`config.mk`:
```
export PLATFORM = asap7
export DESIGN_NAME = sync_fifo
export DESIGN_NICKNAME = d
export VERILOG_FILES = /design/src/rtl/sync_fifo.sv
export SDC_FILE = /design/constraint.sdc
export NUM_CORES = 1
export LEC_CHECK = 0
export BUFFER_PORTS_ARGS = -buffer_cell BUFx4_ASAP7_75t_R
export CAP_MARGIN = 10
export CORE_MARGIN = 3
export CORE_UTILIZATION = 51
export CORNER = WC
export CTS_CLUSTER_SIZE = 12
export DETAILED_ROUTE_END_ITERATION = 7
export GPL_TIMING_DRIVEN = 1
export PLACE_DENSITY_LB_ADDON = 0.25
export SYNTH_ARGS = -nofsm -noshare
export SYNTH_HDL_FRONTEND = slang
export SYNTH_SLANG_ARGS = --single-unit
```
`constraint.sdc`:
```
# times in ps, capacitances in fF
create_clock -name clk_i -period 500 [get_ports clk_i]
set_clock_uncertainty 10 [all_clocks]
set_input_delay 75 -clock clk_i [delete_from_list [all_inputs] [get_ports clk_i]]
set_output_delay 75 -clock clk_i [all_outputs]
set_load 2 [all_outputs]
```
`src/rtl/sync_fifo.sv`:
```
// Single-clock first-word-fall-through FIFO. The head entry is always visible on
// rd_data_o; when empty, wr_data_i is bypassed so a same-cycle write+read tunnels through.
module sync_fifo #(
    parameter int WIDTH = 8,
    parameter int DEPTH = 16
) (
    input  logic             clk_i,
    input  logic             rst_i,
    input  logic             wr_en_i,
    input  logic [WIDTH-1:0] wr_data_i,
    input  logic             rd_en_i,
    output logic [WIDTH-1:0] rd_data_o,
    output logic             empty_o,
    output logic             full_o
);

    generate
        if (DEPTH == 1) begin : g_single
            logic             valid_q;
            logic             valid_d;
            logic             load_d;
            logic [WIDTH-1:0] data_q;

            // Holding: a read frees the slot and a simultaneous write refills it.
            // Empty: only a lone write loads; write+read tunnels and stores nothing.
            always_comb begin
                valid_d = valid_q;
                load_d  = 1'b0;
                if (valid_q) begin
                    if (rd_en_i) begin
                        valid_d = wr_en_i;
                        load_d  = wr_en_i;
                    end
                end else if (wr_en_i && !rd_en_i) begin
                    valid_d = 1'b1;
                    load_d  = 1'b1;
                end
            end

            always_ff @(posedge clk_i) begin
                if (rst_i) begin
                    valid_q <= 1'b0;
                end else begin
                    valid_q <= valid_d;
                end
            end

            always_ff @(posedge clk_i) begin
                if (!rst_i && load_d) begin
                    data_q <= wr_data_i;
                end
            end

            assign rd_data_o = valid_q ? data_q : wr_data_i;
            assign empty_o   = !valid_q;
            assign full_o    = valid_q;
        end else begin : g_multi
            localparam int PW = $clog2(DEPTH);
            localparam int CW = $clog2(DEPTH + 1);

            logic [WIDTH-1:0] mem [DEPTH];
            logic [PW-1:0]    wr_ptr_q, wr_ptr_d;
            logic [PW-1:0]    rd_ptr_q, rd_ptr_d;
            logic [CW-1:0]    count_q,  count_d;
            logic             wr_acc;
            logic             rd_acc;
            logic             wr_store;

            // DEPTH may not be a power of two, so wrap on an explicit compare.
            function automatic logic [PW-1:0] ptr_inc(input logic [PW-1:0] p);
                return (p == PW'(DEPTH - 1)) ? '0 : p + 1'b1;
            endfunction

            assign empty_o = (count_q == '0);
            assign full_o  = (count_q == CW'(DEPTH));

            assign wr_acc   = wr_en_i && (!full_o || rd_en_i);
            assign rd_acc   = rd_en_i && !empty_o;
            // A tunnelled word is consumed through the bypass and never stored.
            assign wr_store = wr_acc && !(empty_o && rd_en_i);

            always_comb begin
                wr_ptr_d = wr_store ? ptr_inc(wr_ptr_q) : wr_ptr_q;
                rd_ptr_d = rd_acc   ? ptr_inc(rd_ptr_q) : rd_ptr_q;
                count_d  = count_q;
                if (wr_store && !rd_acc) begin
                    count_d = count_q + 1'b1;
                end else if (!wr_store && rd_acc) begin
                    count_d = count_q - 1'b1;
                end
            end

            always_ff @(posedge clk_i) begin
                if (rst_i) begin
                    wr_ptr_q <= '0;
                    rd_ptr_q <= '0;
                    count_q  <= '0;
                end else begin
                    wr_ptr_q <= wr_ptr_d;
                    rd_ptr_q <= rd_ptr_d;
                    count_q  <= count_d;
                end
            end

            // When full, wr_ptr equals rd_ptr, so a write+read overwrites the slot being popped.
            always_ff @(posedge clk_i) begin
                if (!rst_i && wr_store) begin
                    mem[wr_ptr_q] <= wr_data_i;
                end
            end

            assign rd_data_o = empty_o ? wr_data_i : mem[rd_ptr_q];
        end
    endgenerate

endmodule

```
Word-level counts from Yosys, hierarchy flattened
Memories as Yosys holds them, arrays and structs flattened. A register that Yosys moved wholly into a read port is not among the register bits. Index checks and enable logic that the tools add are counted. Widths: inputs -> output; s select.

Mux-type cells: 9. Reductions and logical operators: 16. Equal/unequal tests: 3. $add $sub $neg: 4.

Operators with widths (number): $mux 4 (4); $mux 5 (2); $add 4x1->4 const B (2); $eq 4x4->1 const B (2); $mux 8 (1); $logic_and 1x1->1 (7); $logic_not 1->1 (6); $add 5x1->5 const B (1); $eq 5x5->1 const B (1); $logic_not 5->1 (1); $sub 5x1->5 const B (1); $mux 1 (2); $reduce_bool 2->1 (1); $logic_or 1x1->1 (1).

Output and inout bits: 10. Memories: 1. Word-level logic and storage cells: 36. Bits in writable memories: 128. Register bits: 13.

Memories: g_multi.mem (depth 16, width 8, rd ports 1, clocked after Yosys merged registers in 1, wr ports 1, line 61) `logic [WIDTH-1:0] mem [DEPTH];`.

Logic depth before layout (Yosys ltp)
Gate-level depths: netlist of the first run.

Word-level depth: 9. Gate-level depth with buffers: 9.

Worst setup path after synthesis of the first run
No wires, ideal clock.

Kind: reg-to-reg. From: register g_multi.count_q[3]. To: register g_multi.count_q[4]. Setup slack: -55.8 ps. Stages on the path, launching flop included: 10. Path buffers: 0. Arrival: 515.8 ps. Data required time: 460.0 ps. Path through: DFFHQNx1 -> AND4x2 -> AO211x2 -> INVx1 -> FAx1 -> INVx1 -> OR5x2 -> OA21x2 -> OA21x2 -> NOR3x1.

Word-level cells in the longest chain between the ends: 8. Elaborated cells on any way between the ends: 19. Classes of those cells: 2 x add/sub; 1 x eq/ne; 2 x mux; 14 x reduce/logical.

RTL lines: start, declared (line 64) `logic [CW-1:0] count_q, count_d;`; start signal, assigned (line 101) `count_q <= count_d;`; branches (longest 8 deep; another with $sub 5x1->5).

Several ways; the timed one is not identified. The select of a mux whose other input is x is not followed. A chain may end at the register's enable or synchronous reset.

==> impl_metrics.prom, run 1 <==
# TYPE chip_impl_metric gauge
chip_impl_info{name="outcome",value="finished, violations left"} 1
chip_impl_info{name="failed_checks",value="negative setup slack"} 1
chip_impl_info{name="top_signal_layer_used",value="M5"} 1
chip_impl_info{name="rsz0062_at_grt",value="yes"} 1
chip_impl_metric{name="routedWlPerCell",unit="um"} 2.296
chip_impl_metric{name="design.die.area",unit="um^2"} 405.1
chip_impl_metric{name="drt-total-wl",unit="um"} 2126
chip_impl_info{name="path_class",value="flop to output pin"} 1
chip_impl_metric{name="cts.sinks",unit=""} 145
chip_impl_metric{name="slew_viols_final",unit=""} 0
chip_impl_metric{name="syn-cell-area",unit="um^2"} 101.8
chip_impl_metric{name="ratio_of_cells_with_drive_above_1_in_the_final_layout",unit="%"} 32.65
chip_impl_metric{name="detail_route.vias_per_cell",unit=""} 7.409
chip_impl_metric{name="ctsLongestPathBuffers",unit=""} 2
chip_impl_metric{name="timing.slew.headroom",unit="%"} 32.94
chip_impl_metric{name="number_of_endpoints_failing_setup_at_the_final_stage",unit=""} 8
chip_impl_metric{name="antenna_cells",unit=""} 0
chip_impl_metric{name="wl_m4",unit="um"} 213
chip_impl_metric{name="tritoncts_buffers",unit=""} 17
chip_impl_metric{name="worstPathMaxFanout",unit=""} 7
chip_impl_info{name="layout.cells.most_common",value="DFFHQNx1_ASAP7_75t_R"} 1
chip_impl_metric{name="clk_latency",unit="ps"} 123
chip_impl_info{name="root_buffer",value="BUFx4_ASAP7_75t_R"} 1
chip_impl_metric{name="global_route_wire_length_before_repair",unit="um"} 3289
chip_impl_metric{name="cp_data_arrival_time",unit="ps"} 553
chip_impl_info{name="setup.worst_path.end_class",value="output pin"} 1
chip_impl_metric{name="synthAdderAreaFrac",unit="%"} 0.4010
chip_impl_metric{name="yosys_register_bits",unit=""} 145
chip_impl_metric{name="ioPinCount",unit=""} 22
chip_impl_metric{name="final_net_count",unit=""} 825
chip_impl_metric{name="die-width",unit="um"} 20.13
chip_impl_info{name="hold_path_class",value="primary input to flop"} 1
chip_impl_metric{name="synth_seq_area_share",unit="%"} 41.54
chip_impl_metric{name="route.antenna.remaining_nets",unit=""} 0
chip_impl_metric{name="globalplace.congestion",unit=""} 0.5895
chip_impl_metric{name="dr_wl_m3",unit="um"} 1048
chip_impl_metric{name="max-cap-violations",unit=""} 0
chip_impl_metric{name="globalRoute.totalOverflow",unit=""} 0
chip_impl_info{name="main_combinational_cell_family_by_area_after_synthesis",value="simple AND/OR/NAND/NOR gates"} 1
chip_impl_metric{name="dp_hpwl",unit="um"} 1434
chip_impl_info{name="start_kind",value="flop"} 1
chip_impl_metric{name="grt_max_degree",unit=""} 25
chip_impl_metric{name="drt_iter0_drc",unit=""} 170
chip_impl_metric{name="min_period",unit="ps"} 637.6
chip_impl_metric{name="route.detailed.drc",unit=""} 0
chip_impl_metric{name="final.setup.worst_slack",unit="ps"} -137.6
chip_impl_metric{name="synth-xor-area-share",unit="%"} 0.9596
chip_impl_info{name="tritoncts_clock_tree",value="built"} 1
chip_impl_metric{name="synth.lib_cells_used.distinct",unit=""} 35
chip_impl_metric{name="postSynthNetCount",unit=""} 806
chip_impl_metric{name="port-buffer-count",unit=""} 21
chip_impl_metric{name="dieHeight",unit="um"} 20.13
chip_impl_metric{name="row_count",unit=""} 51
chip_impl_metric{name="layout_worst_path_cycle_share",unit="%"} 127.5
chip_impl_metric{name="wl_m2",unit="um"} 830
chip_impl_metric{name="ys.warnings.count",unit=""} 1
chip_impl_metric{name="worst_ep_required_time",unit="ps"} 415
chip_impl_metric{name="grt_use_total",unit="%"} 6.275
chip_impl_metric{name="firstDrtPassIters",unit=""} 4
chip_impl_metric{name="floorplan.core_area",unit="um^2"} 194.1
chip_impl_metric{name="grt_pass1_vias",unit=""} 6254
chip_impl_metric{name="design_power_total",unit="mW"} 0.9304
chip_impl_info{name="layout.cells.most_common_list",value="143 x DFFHQNx1_ASAP7_75t_R, 113 x NAND2x1_ASAP7_75t_R, 81 x NOR2x1_ASAP7_75t_R, 78 x AO21x1_ASAP7_75t_R, 76 x INVx1_ASAP7_75t_R"} 1
chip_impl_metric{name="synth_compound_gate_area_share",unit="%"} 22.80
chip_impl_metric{name="powerDensity",unit="mW/mm^2"} 8271
chip_impl_metric{name="synthSimpleGateAreaFrac",unit="%"} 25.01
chip_impl_metric{name="start_util",unit="%"} 52.45
chip_impl_metric{name="ctsHtreeMaxLevel",unit=""} 4
chip_impl_metric{name="finish.utilization",unit="%"} 57.97
chip_impl_metric{name="post_synth_inst_count",unit=""} 792
chip_impl_metric{name="max-vdd-ir-drop",unit="mV"} 2.778
chip_impl_metric{name="cts.clk_slew.worst_paths",unit="ps"} 22
chip_impl_metric{name="cellLeakagePower",unit="nW"} 1413
chip_impl_metric{name="worstMarginPinSlew",unit="ps"} 214.6
chip_impl_metric{name="final_hold_viol_count",unit=""} 0
chip_impl_metric{name="vias",unit=""} 6861
chip_impl_metric{name="area.growth.synth_to_final",unit="%"} 10.51
chip_impl_metric{name="syn_avg_cell_area",unit="um^2"} 0.1285
chip_impl_metric{name="timing.fmax",unit="GHz"} 1.568
==> layer usage <==
layer	up-vias	global-route usage, %
M1	2673	-
M2	3758	14.40
M3	399	12.63
M4	31	2.017
M5	0	1.275
M6	0	0
M7	-	0
==> sequential cells by signal (all words and copies together), names as in the netlist, named ones only <==
signal and cells:
g_multi.count_q 5, g_multi.rd_ptr_q 4, g_multi.wr_ptr_q 4, g_multi.mem 128
==> power by group <==
| group | leakage [nW] | switching [mW] | internal [mW] |
|---|---|---|---|
| combinational | 832 | 0.117 | 0.155 |
| sequential | 465 | 0.0317 | 0.343 |
| clock | 117 | 0.110 | 0.172 |
==> area by class of cell <==
cell class	count	area (um^2)
Fill cell	943	81.58
Multi-Input combinational cell	504	50.29
Sequential cell	145	42.33
Timing Repair Buffer	65	7.698
Clock buffer	24	5.045
Inverter	78	3.441
Tap cell	102	2.974
Clock inverter	8	0.7290
==> worst paths after layout <==
check             slack (ps)  depth (start not counted)                 to          startpoint
setup / recovery        -138                          7       rd_data_o[1]                flop
hold / removal            13                          2  g_multi.mem[3][0]        wr_data_i[0]
hold reg to reg           68                          1  g_multi.mem[9][4]   g_multi.mem[9][4]
setup reg to reg          27                          7  g_multi.mem[4][0]  g_multi.count_q[4]
==> logic make-up (layout without fill, tap and decap cells) <==
group	after synthesis	count (layout)
AND/OR/NAND/NOR	273	273
AO/OA/AOI/OAI	223	223
flip-flops	145	145
buffers and inverters	143	175
XOR/XNOR	6	6
adder cells (fa/ha/maj)	2	2
==> repair_timing <==
action,CTS,global route
hold buffers,2,0
setup buffers,2,0
endpoints found under the setup margin,8,9
gates cloned,5,0
resized for setup,33,1
pin swaps,17,6
endpoints found under the hold margin,1,0
==> synth_stat cells <==
library cell          instances  share of area (%)
INVx1_ASAP7_75t_R            78                3.4
NAND3x1_ASAP7_75t_R           1               0.16
NAND2x2_ASAP7_75t_R           4               0.57
DFFHQNx1_ASAP7_75t_R        145                 42
BUFx12f_ASAP7_75t_R           2               0.52
XNOR2x1_ASAP7_75t_R           1               0.17
AO211x2_ASAP7_75t_R           2               0.46
BUFx2_ASAP7_75t_R            35                2.5
OR5x2_ASAP7_75t_R             1               0.13
AO32x1_ASAP7_75t_R            8               0.92
BUFx5_ASAP7_75t_R             4               0.46
AND4x2_ASAP7_75t_R           11                1.3
OA21x2_ASAP7_75t_R           48                4.8
AND3x1_ASAP7_75t_R           10               0.86
FAx1_ASAP7_75t_R              2               0.40
AND5x1_ASAP7_75t_R            1               0.11
XOR2x2_ASAP7_75t_R            2               0.32
AO21x2_ASAP7_75t_R           12                1.2
OR3x1_ASAP7_75t_R            20                1.7
AND2x2_ASAP7_75t_R           10               0.86
NAND3x2_ASAP7_75t_R           2               0.57
AO21x1_ASAP7_75t_R           78                6.7
OAI21x1_ASAP7_75t_R           7               0.80
BUFx3_ASAP7_75t_R            17                1.5
NOR3x1_ASAP7_75t_R            1               0.16
XNOR2x2_ASAP7_75t_R           3               0.47
OR4x1_ASAP7_75t_R            11                1.1
NAND2x1_ASAP7_75t_R         113                9.7
OR5x1_ASAP7_75t_R             1               0.11
NOR2x1_ASAP7_75t_R           82                7.0
OA211x2_ASAP7_75t_R          66                7.6
BUFx6f_ASAP7_75t_R            7                1.0
AOI211x1_ASAP7_75t_R          2               0.34
AND5x2_ASAP7_75t_R            1               0.29
OR2x2_ASAP7_75t_R             4               0.34
==> through the flow <==
stage | cell area (um^2) | TNS, ps | worst slack [ps] | hold slack (ps) | cells
after global routing | 112.5 | -1176 | -149.3 | 8.303 | 926
after detailed placement | 104.1 | -8.841 | -6.027 | 68.19 | 885
after floorplan | 101.8 | -80.87 | -50.00 | 63.87 | 792
after CTS | 112.3 | -1036 | -132.4 | 12.72 | 926
final | 112.5 | -1055 | -137.6 | 13.20 | 926
after global placement | 104.1 | 0 | 0.4557 | 67.76 | 885
==> worst max-delay path, cell delays in order, from the launching register on <==
cell	delay, ps
DFFHQNx3_ASAP7_75t_R	121
BUFx12f_ASAP7_75t_R	46
BUFx6f_ASAP7_75t_R	32
OA211x2_ASAP7_75t_R	49
OR3x1_ASAP7_75t_R	49
AO32x1_ASAP7_75t_R	59
AO21x1_ASAP7_75t_R	42
BUFx6f_ASAP7_75t_R	29
No activity file was read; power rests on OpenSTA's default activity.
==> inputs of run 2 (changes only) <==
--- a/config.mk
+++ b/config.mk
@@ -7,7 +7,7 @@
 export LEC_CHECK = 0
 export BUFFER_PORTS_ARGS = -buffer_cell BUFx4_ASAP7_75t_R
 export CAP_MARGIN = 10
-export CORE_MARGIN = 3
+export CORE_MARGIN = 1.5
 export CORE_UTILIZATION = 51
 export CORNER = WC
 export CTS_CLUSTER_SIZE = 12
==> run 2 against run 1 <==
  * The flow still finishes with violations (negative setup slack)
  * Register-to-register slack got worse by 9 ps
  * Final area increased by 0.57%
  * Via count rose by 1.4%
  * Global-route usage up 2.2 points
  * Worst setup slack gained 13 ps
  * Worst hold slack worse by 5.9 ps
  * Combinational power about the same
  * Sequential power about the same
  * Largest cell class unchanged
  * Largest power group unchanged
==> impl_metrics.prom, run 2 (synthesized netlist as in run 1, its figures left out) <==
# TYPE chip_impl_metric gauge
chip_impl_metric{name="grt_max_degree",unit=""} 34
chip_impl_metric{name="powerDensity",unit="mW/mm^2"} 8373
chip_impl_metric{name="ioPinCount",unit=""} 22
chip_impl_metric{name="globalRoute.totalOverflow",unit=""} 0
chip_impl_metric{name="final_hold_viol_count",unit=""} 0
chip_impl_info{name="largest-register",value="g_multi.mem"} 1
chip_impl_metric{name="clk_latency",unit="ps"} 125
chip_impl_metric{name="ctsLongestPathBuffers",unit=""} 2
chip_impl_info{name="path_class",value="flop to output pin"} 1
chip_impl_metric{name="cts.sinks",unit=""} 145
chip_impl_metric{name="rrSetupSlack",unit="ps"} 18
chip_impl_info{name="tritoncts_clock_tree",value="built"} 1
chip_impl_info{name="layout.cells.most_common_list",value="143 x DFFHQNx1_ASAP7_75t_R, 112 x NAND2x1_ASAP7_75t_R, 80 x NOR2x1_ASAP7_75t_R, 78 x AO21x1_ASAP7_75t_R, 76 x INVx1_ASAP7_75t_R"} 1
chip_impl_metric{name="start_util",unit="%"} 52.45
chip_impl_metric{name="largest_reg_flops",unit=""} 128
chip_impl_metric{name="number_of_endpoints_failing_setup_at_the_final_stage",unit=""} 8
chip_impl_metric{name="detail_route.vias_per_cell",unit=""} 7.527
chip_impl_info{name="setup.worst_path.end_class",value="output pin"} 1
chip_impl_metric{name="ctsHtreeMaxLevel",unit=""} 4
chip_impl_metric{name="min_period",unit="ps"} 624.6
chip_impl_info{name="rsz0062_at_grt",value="yes"} 1
chip_impl_metric{name="firstDrtPassIters",unit=""} 4
chip_impl_metric{name="timing.fmax",unit="GHz"} 1.601
chip_impl_info{name="worst_r2r_startpoint",value="g_multi.count_q[3]"} 1
chip_impl_info{name="biggestRegsByFlops",value="g_multi.mem: 128 flops, g_multi.count_q: 5 flops"} 1
chip_impl_metric{name="globalplace.congestion",unit=""} 0.5523
chip_impl_metric{name="netSwitchingFraction",unit="%"} 27.62
chip_impl_metric{name="slew_viols_final",unit=""} 0
chip_impl_metric{name="worstPathMaxFanout",unit=""} 7
chip_impl_metric{name="global_route_wire_length_before_repair",unit="um"} 3221
chip_impl_metric{name="routedWlPerCell",unit="um"} 2.252
chip_impl_info{name="layout.cells.most_common",value="DFFHQNx1_ASAP7_75t_R"} 1
chip_impl_info{name="root_buffer",value="BUFx4_ASAP7_75t_R"} 1
chip_impl_metric{name="cell_internal_pwr",unit="mW"} 0.6842
chip_impl_metric{name="row_count",unit=""} 51
chip_impl_metric{name="max-cap-violations",unit=""} 0
chip_impl_metric{name="drt_iter0_drc",unit=""} 224
chip_impl_metric{name="area.growth.synth_to_final",unit="%"} 11.14
chip_impl_metric{name="ratio_of_cells_with_drive_above_1_in_the_final_layout",unit="%"} 32.60
chip_impl_metric{name="worstMarginPinSlew",unit="ps"} 213.5
chip_impl_metric{name="max-vdd-ir-drop",unit="mV"} 2.464
chip_impl_metric{name="power_frac_clock",unit="%"} 31.1
chip_impl_metric{name="port-buffer-count",unit=""} 21
chip_impl_metric{name="grt_use_total",unit="%"} 8.436
chip_impl_info{name="start_kind",value="flop"} 1
chip_impl_metric{name="finish.utilization",unit="%"} 58.30
chip_impl_metric{name="route.detailed.drc",unit=""} 0
chip_impl_metric{name="antenna_cells",unit=""} 0
chip_impl_metric{name="seq_power_share",unit="%"} 39.9
chip_impl_metric{name="grt_pass1_vias",unit=""} 6241
chip_impl_metric{name="cts.clk_slew.worst_paths",unit="ps"} 24
chip_impl_metric{name="floorplan.core_area",unit="um^2"} 194.1
chip_impl_metric{name="vias",unit=""} 6955
chip_impl_info{name="outcome",value="finished, violations left"} 1
chip_impl_metric{name="cp_data_arrival_time",unit="ps"} 540
chip_impl_metric{name="timing.slew.headroom",unit="%"} 33.28
chip_impl_metric{name="dp_hpwl",unit="um"} 1407
chip_impl_metric{name="net-switching-power",unit="mW"} 0.2617
chip_impl_metric{name="cellLeakagePower",unit="nW"} 1430
chip_impl_metric{name="layout_worst_path_cycle_share",unit="%"} 124.9
chip_impl_metric{name="design.die.area",unit="um^2"} 293.4
chip_impl_metric{name="dieHeight",unit="um"} 17.13
chip_impl_info{name="hold_path_class",value="primary input to flop"} 1
chip_impl_metric{name="die-width",unit="um"} 17.13
chip_impl_metric{name="tritoncts_buffers",unit=""} 17
chip_impl_metric{name="design_power_total",unit="mW"} 0.9473
chip_impl_metric{name="final_net_count",unit=""} 824
chip_impl_info{name="hold_path.startpoint",value="wr_data_i[0]"} 1
chip_impl_metric{name="final.setup.worst_slack",unit="ps"} -124.6
chip_impl_metric{name="pwr-share-comb",unit="%"} 29.0
chip_impl_metric{name="route.antenna.remaining_nets",unit=""} 0
chip_impl_metric{name="drt-total-wl",unit="um"} 2081
chip_impl_metric{name="worst_ep_required_time",unit="ps"} 415
chip_impl_info{name="failed_checks",value="negative setup slack"} 1
-- run 2: changes by cell type in the layout (fill, tap and decap cells not counted), sizes merged --
cell	previous run	this run
INV	86	84
BUF	89	88
CKINVDC	0	1
-- run 2: stage by stage --
stage	setup TNS [ps]	hold WS [ps]	worst slack, ps	area [um^2]	instances
2_1_floorplan	-80.87	63.87	-50.00	101.8	792
3_3_place_gp	-18.94	67.07	-5.999	103.9	884
3_5_place_dp	-49.87	67.55	-10.24	103.9	884
4_1_cts	-1018	7.846	-132.3	110.9	917
5_1_grt	-1090	0.7547	-139.4	113.1	924
6_report	-973.2	7.294	-124.6	113.1	924
-- run 2: what timing repair did --
| item | 4_1_cts | 5_1_grt |
|---|---|---|
| hold buffers | 2 | 0 |
| setup buffers | 0 | 2 |
| gates resized for setup | 18 | 34 |
| hold endpoints to repair | 1 | 0 |
| pin swaps | 2 | 18 |
| setup endpoints to repair | 8 | 8 |
| cloned | 0 | 5 |
-- run 2: power by group through the flow --
stage,Combinational [mW],Sequential [mW],Clock [mW]
after floorplan,0.195,0.381,0
after global placement,0.240,0.386,0
after detailed placement,0.243,0.386,0
after CTS,0.250,0.378,0.296
after global routing,0.285,0.380,0.306
final,0.274,0.378,0.295
-- run 2: area by class of cell --
cell class,count,area (um^2)
inverters,78,3.441
multi-input cells,504,50.23
flip-flops and latches,145,42.33
clock inverters,7,0.8456
clock buffers,24,5.365
repair buffers,64,7.961
well taps,102,2.974
fillers,998,80.93
-- run 2: worst max-delay path: stages, from the launching register on --
cell and delay [ps]:
DFFHQNx3_ASAP7_75t_R 103, BUFx12f_ASAP7_75t_R 40, BUFx12f_ASAP7_75t_R 29, NAND2x1_ASAP7_75t_R 11, OA211x2_ASAP7_75t_R 55, OR3x1_ASAP7_75t_R 47
AO32x1_ASAP7_75t_R 56, AO21x1_ASAP7_75t_R 42, BUFx6f_ASAP7_75t_R 29
-- run 2: per-layer routing --
| layer | vias up | wire length [um] | track usage [%] |
|---|---|---|---|
| M7 | - | 0 | 0 |
| M6 | 0 | 0 | 0 |
| M5 | 0 | 34 | 1.698 |
| M4 | 45 | 203 | 2.471 |
| M3 | 392 | 1003 | 16.57 |
| M2 | 3847 | 839 | 20.25 |
| M1 | 2671 | - | - |
-- run 2: worst paths after layout --
kind / endpoint / depth (start not counted)
min: g_multi.mem[1][0] / 2
max reg2reg: g_multi.count_q[4] / 9
min reg2reg: g_multi.mem[9][4] / 1
max: rd_data_o[6] / 8
==> inputs of run 3 (changes only) <==
--- a/config.mk
+++ b/config.mk
@@ -12,7 +12,7 @@
 export CORNER = WC
 export CTS_CLUSTER_SIZE = 12
 export DETAILED_ROUTE_END_ITERATION = 7
-export GPL_TIMING_DRIVEN = 1
+export GPL_TIMING_DRIVEN = 0
 export PLACE_DENSITY_LB_ADDON = 0.25
 export SYNTH_ARGS = -nofsm -noshare
 export SYNTH_HDL_FRONTEND = slang
==> run 3 against run 2 <==
  * Final area grew 5.3%
  * Worst hold slack gained 10 ps
  * Worst setup slack lost 1.3 ps
  * The flow still finishes with violations (negative setup slack)
  * Critical path type unchanged
==> impl_metrics.prom, run 3 (synthesized netlist as in run 1, its figures left out) <==
# TYPE chip_impl_metric gauge
chip_impl_info{name="failed_checks",value="negative setup slack"} 1
chip_impl_metric{name="ioPinCount",unit=""} 22
chip_impl_metric{name="design.die.area",unit="um^2"} 293.4
chip_impl_metric{name="globalplace.congestion",unit=""} 0.6301
chip_impl_metric{name="cp_data_arrival_time",unit="ps"} 541
chip_impl_info{name="setup.worst_path.end_class",value="output pin"} 1
chip_impl_metric{name="layout_worst_path_cycle_share",unit="%"} 125.2
chip_impl_metric{name="powerDensity",unit="mW/mm^2"} 8305
chip_impl_metric{name="row_count",unit=""} 51
chip_impl_metric{name="layout.cells.non_filler",unit=""} 976
chip_impl_metric{name="final.setup.worst_slack",unit="ps"} -125.9
chip_impl_info{name="path_class",value="flop to output pin"} 1
chip_impl_metric{name="max-cap-violations",unit=""} 0
chip_impl_metric{name="timing.fmax",unit="GHz"} 1.598
chip_impl_info{name="biggestRegsByFlops",value="g_multi.mem: 128 flops, g_multi.count_q: 5 flops"} 1
chip_impl_metric{name="drt-total-wl",unit="um"} 2368
chip_impl_metric{name="tritoncts_buffers",unit=""} 17
chip_impl_metric{name="fin_hold_ws",unit="ps"} 17.35
chip_impl_info{name="timing.critical_path.slowest_stage_cell",value="DFFHQNx1_ASAP7_75t_R"} 1
chip_impl_metric{name="worstPathMaxFanout",unit=""} 10
chip_impl_info{name="crit_path_cell_trace",value="BUFx6f > BUFx2 > OA211x2 > OR3x1 > AO32x1 > AO21x1 > BUFx6f"} 1
chip_impl_metric{name="finish.utilization",unit="%"} 61.39
chip_impl_metric{name="global_route_wire_length_before_repair",unit="um"} 3551
chip_impl_metric{name="cts.sinks",unit=""} 145
chip_impl_info{name="crit_path_frequent_cell",value="BUFx6f_ASAP7_75t_R"} 1
chip_impl_metric{name="worst_ep_required_time",unit="ps"} 415
chip_impl_metric{name="die-width",unit="um"} 17.13
chip_impl_metric{name="globalRoute.totalOverflow",unit=""} 0
chip_impl_metric{name="cellLeakagePower",unit="nW"} 1614
chip_impl_info{name="rsz0062_at_grt",value="yes"} 1
chip_impl_info{name="root_buffer",value="BUFx4_ASAP7_75t_R"} 1
chip_impl_info{name="largest-register",value="g_multi.mem"} 1
chip_impl_metric{name="critical-path-max-stage-delay",unit="ps"} 80
chip_impl_metric{name="fillers",unit=""} 959
chip_impl_metric{name="floorplan.core_area",unit="um^2"} 194.1
chip_impl_metric{name="worstMarginPinSlew",unit="ps"} 139.3
chip_impl_info{name="layout.cells.most_common",value="DFFHQNx1_ASAP7_75t_R"} 1
chip_impl_metric{name="port-buffer-count",unit=""} 20
chip_impl_metric{name="slew_viols_final",unit=""} 0
chip_impl_info{name="path_delay_family",value="compound AO/OA/AOI/OAI gates"} 1
chip_impl_metric{name="totalNegativeSetupSlack",unit="ps"} -1007
chip_impl_metric{name="final_hold_viol_count",unit=""} 0
chip_impl_metric{name="largest_reg_flops",unit=""} 128
chip_impl_info{name="outcome",value="finished, violations left"} 1
chip_impl_info{name="layout.cells.most_common_list",value="145 x DFFHQNx1_ASAP7_75t_R, 111 x NAND2x1_ASAP7_75t_R, 78 x AO21x1_ASAP7_75t_R, 78 x NOR2x1_ASAP7_75t_R, 75 x INVx1_ASAP7_75t_R"} 1
chip_impl_metric{name="route.antenna.remaining_nets",unit=""} 0
chip_impl_info{name="hold_path_class",value="primary input to flop"} 1
chip_impl_metric{name="route.detailed.drc",unit=""} 0
chip_impl_metric{name="min_period",unit="ps"} 625.9
chip_impl_metric{name="grt_max_degree",unit=""} 17
chip_impl_metric{name="dp_hpwl",unit="um"} 1621
chip_impl_metric{name="grt_pass1_vias",unit=""} 6698
chip_impl_metric{name="max-vdd-ir-drop",unit="mV"} 3.363
chip_impl_metric{name="post-place-cells",unit=""} 914
chip_impl_metric{name="ratio_of_cells_with_drive_above_1_in_the_final_layout",unit="%"} 36.84
chip_impl_metric{name="antenna_cells",unit=""} 0
chip_impl_metric{name="critical_path.n_buffers_inverters",unit=""} 3
chip_impl_metric{name="vias",unit=""} 7310
chip_impl_metric{name="firstDrtPassIters",unit=""} 4
chip_impl_metric{name="detail_route.vias_per_cell",unit=""} 7.490
chip_impl_metric{name="area.growth.synth_to_final",unit="%"} 17.03
chip_impl_metric{name="cts.clk_slew.worst_paths",unit="ps"} 23
chip_impl_metric{name="ctsLongestPathBuffers",unit=""} 2
chip_impl_metric{name="start_util",unit="%"} 52.45
chip_impl_metric{name="routedWlPerCell",unit="um"} 2.426
chip_impl_metric{name="clk_latency",unit="ps"} 123
chip_impl_metric{name="final_net_count",unit=""} 878
chip_impl_metric{name="timing.slew.headroom",unit="%"} 56.45
chip_impl_metric{name="drt_iter0_drc",unit=""} 200
chip_impl_info{name="tritoncts_clock_tree",value="built"} 1
chip_impl_metric{name="grt_use_total",unit="%"} 9.616
chip_impl_metric{name="ctsHtreeMaxLevel",unit=""} 4
chip_impl_info{name="start_kind",value="flop"} 1
chip_impl_metric{name="dieHeight",unit="um"} 17.13
chip_impl_metric{name="number_of_endpoints_failing_setup_at_the_final_stage",unit=""} 11
[run 3: cell count changes in the layout (fill, tap and decap cells not counted), sizes merged]
cell | previous run | this run
INV | 84 | 79
CKINVDC | 1 | 0
BUF | 88 | 146
[run 3: path summary, 6_finish.rpt]
| kind | start | to | slack [ps] | depth (start not counted) |
|---|---|---|---|---|
| worst min register to register | g_multi.mem[9][5] | g_multi.mem[9][5] | 66 | 1 |
| worst max-delay path | flop | rd_data_o[1] | -126 | 7 |
| worst min-delay path | rst_i | g_multi.count_q[4] | 17 | 4 |
| worst max register to register | g_multi.count_q[2] | g_multi.count_q[4] | -28 | 10 |
[run 3: power breakdown]
group	leakage (nW)	switching (mW)	internal, mW
logic	1010	0.126	0.164
clock network	141	0.103	0.220
registers	463	0.0313	0.343
[run 3: tightest hold or removal path: cells and delay by family]
family | cells | cell delay [ps]
buffers and inverters | 3 | 80
and+or+nand+nor | 1 | 16
[run 3: through the flow]
| step | setup slack, ps | cell area, um^2 | total power, mW |
|---|---|---|---|
| 2_1_floorplan | -50.00 | 101.8 | 0.5766 |
| 3_3_place_gp | -70.22 | 106.8 | 0.6290 |
| 5_1_grt | -136.5 | 119.1 | 1.011 |
| 3_5_place_dp | -83.72 | 106.8 | 0.6317 |
| 4_1_cts | -126.7 | 118.0 | 0.9834 |
| 6_report | -125.9 | 119.1 | 0.9894 |
[run 3: area by class of cell]
cell class,count,area [um^2],area share (%)
plain buffers,64,7.932,6.658
clock buffers,28,6.561,5.507
inverters,78,3.455,2.901
well taps,102,2.974,2.497
flip-flops and latches,145,42.28,35.49
repair buffers,54,5.409,4.540
multi-input cells,504,50.40,42.31
clock inverters,1,0.1166,0.09791
[run 3: routing by layer]
| layer | vias to the layer above | GRT usage [%] | wire [um] | part of all wire (%) |
|---|---|---|---|---|
| M1 | 2777 | - | - | - |
| M2 | 3995 | 21.02 | 870 | 37 |
| M3 | 466 | 20.36 | 1203 | 51 |
| M4 | 70 | 2.850 | 241 | 10 |
| M5 | 2 | 2.277 | 53 | 2.2 |
| M6 | 0 | 0 | 0 | 0 |
| M7 | - | 0 | 0 | 0 |
[run 3: what timing repair did]
item,4_1_cts,5_1_grt
cloned,3,2
endpoints found under the hold margin,23,6
pin swaps,25,12
endpoints found under the setup margin,31,18
gates resized for setup,83,11
hold buffers,7,3
setup buffers,14,7
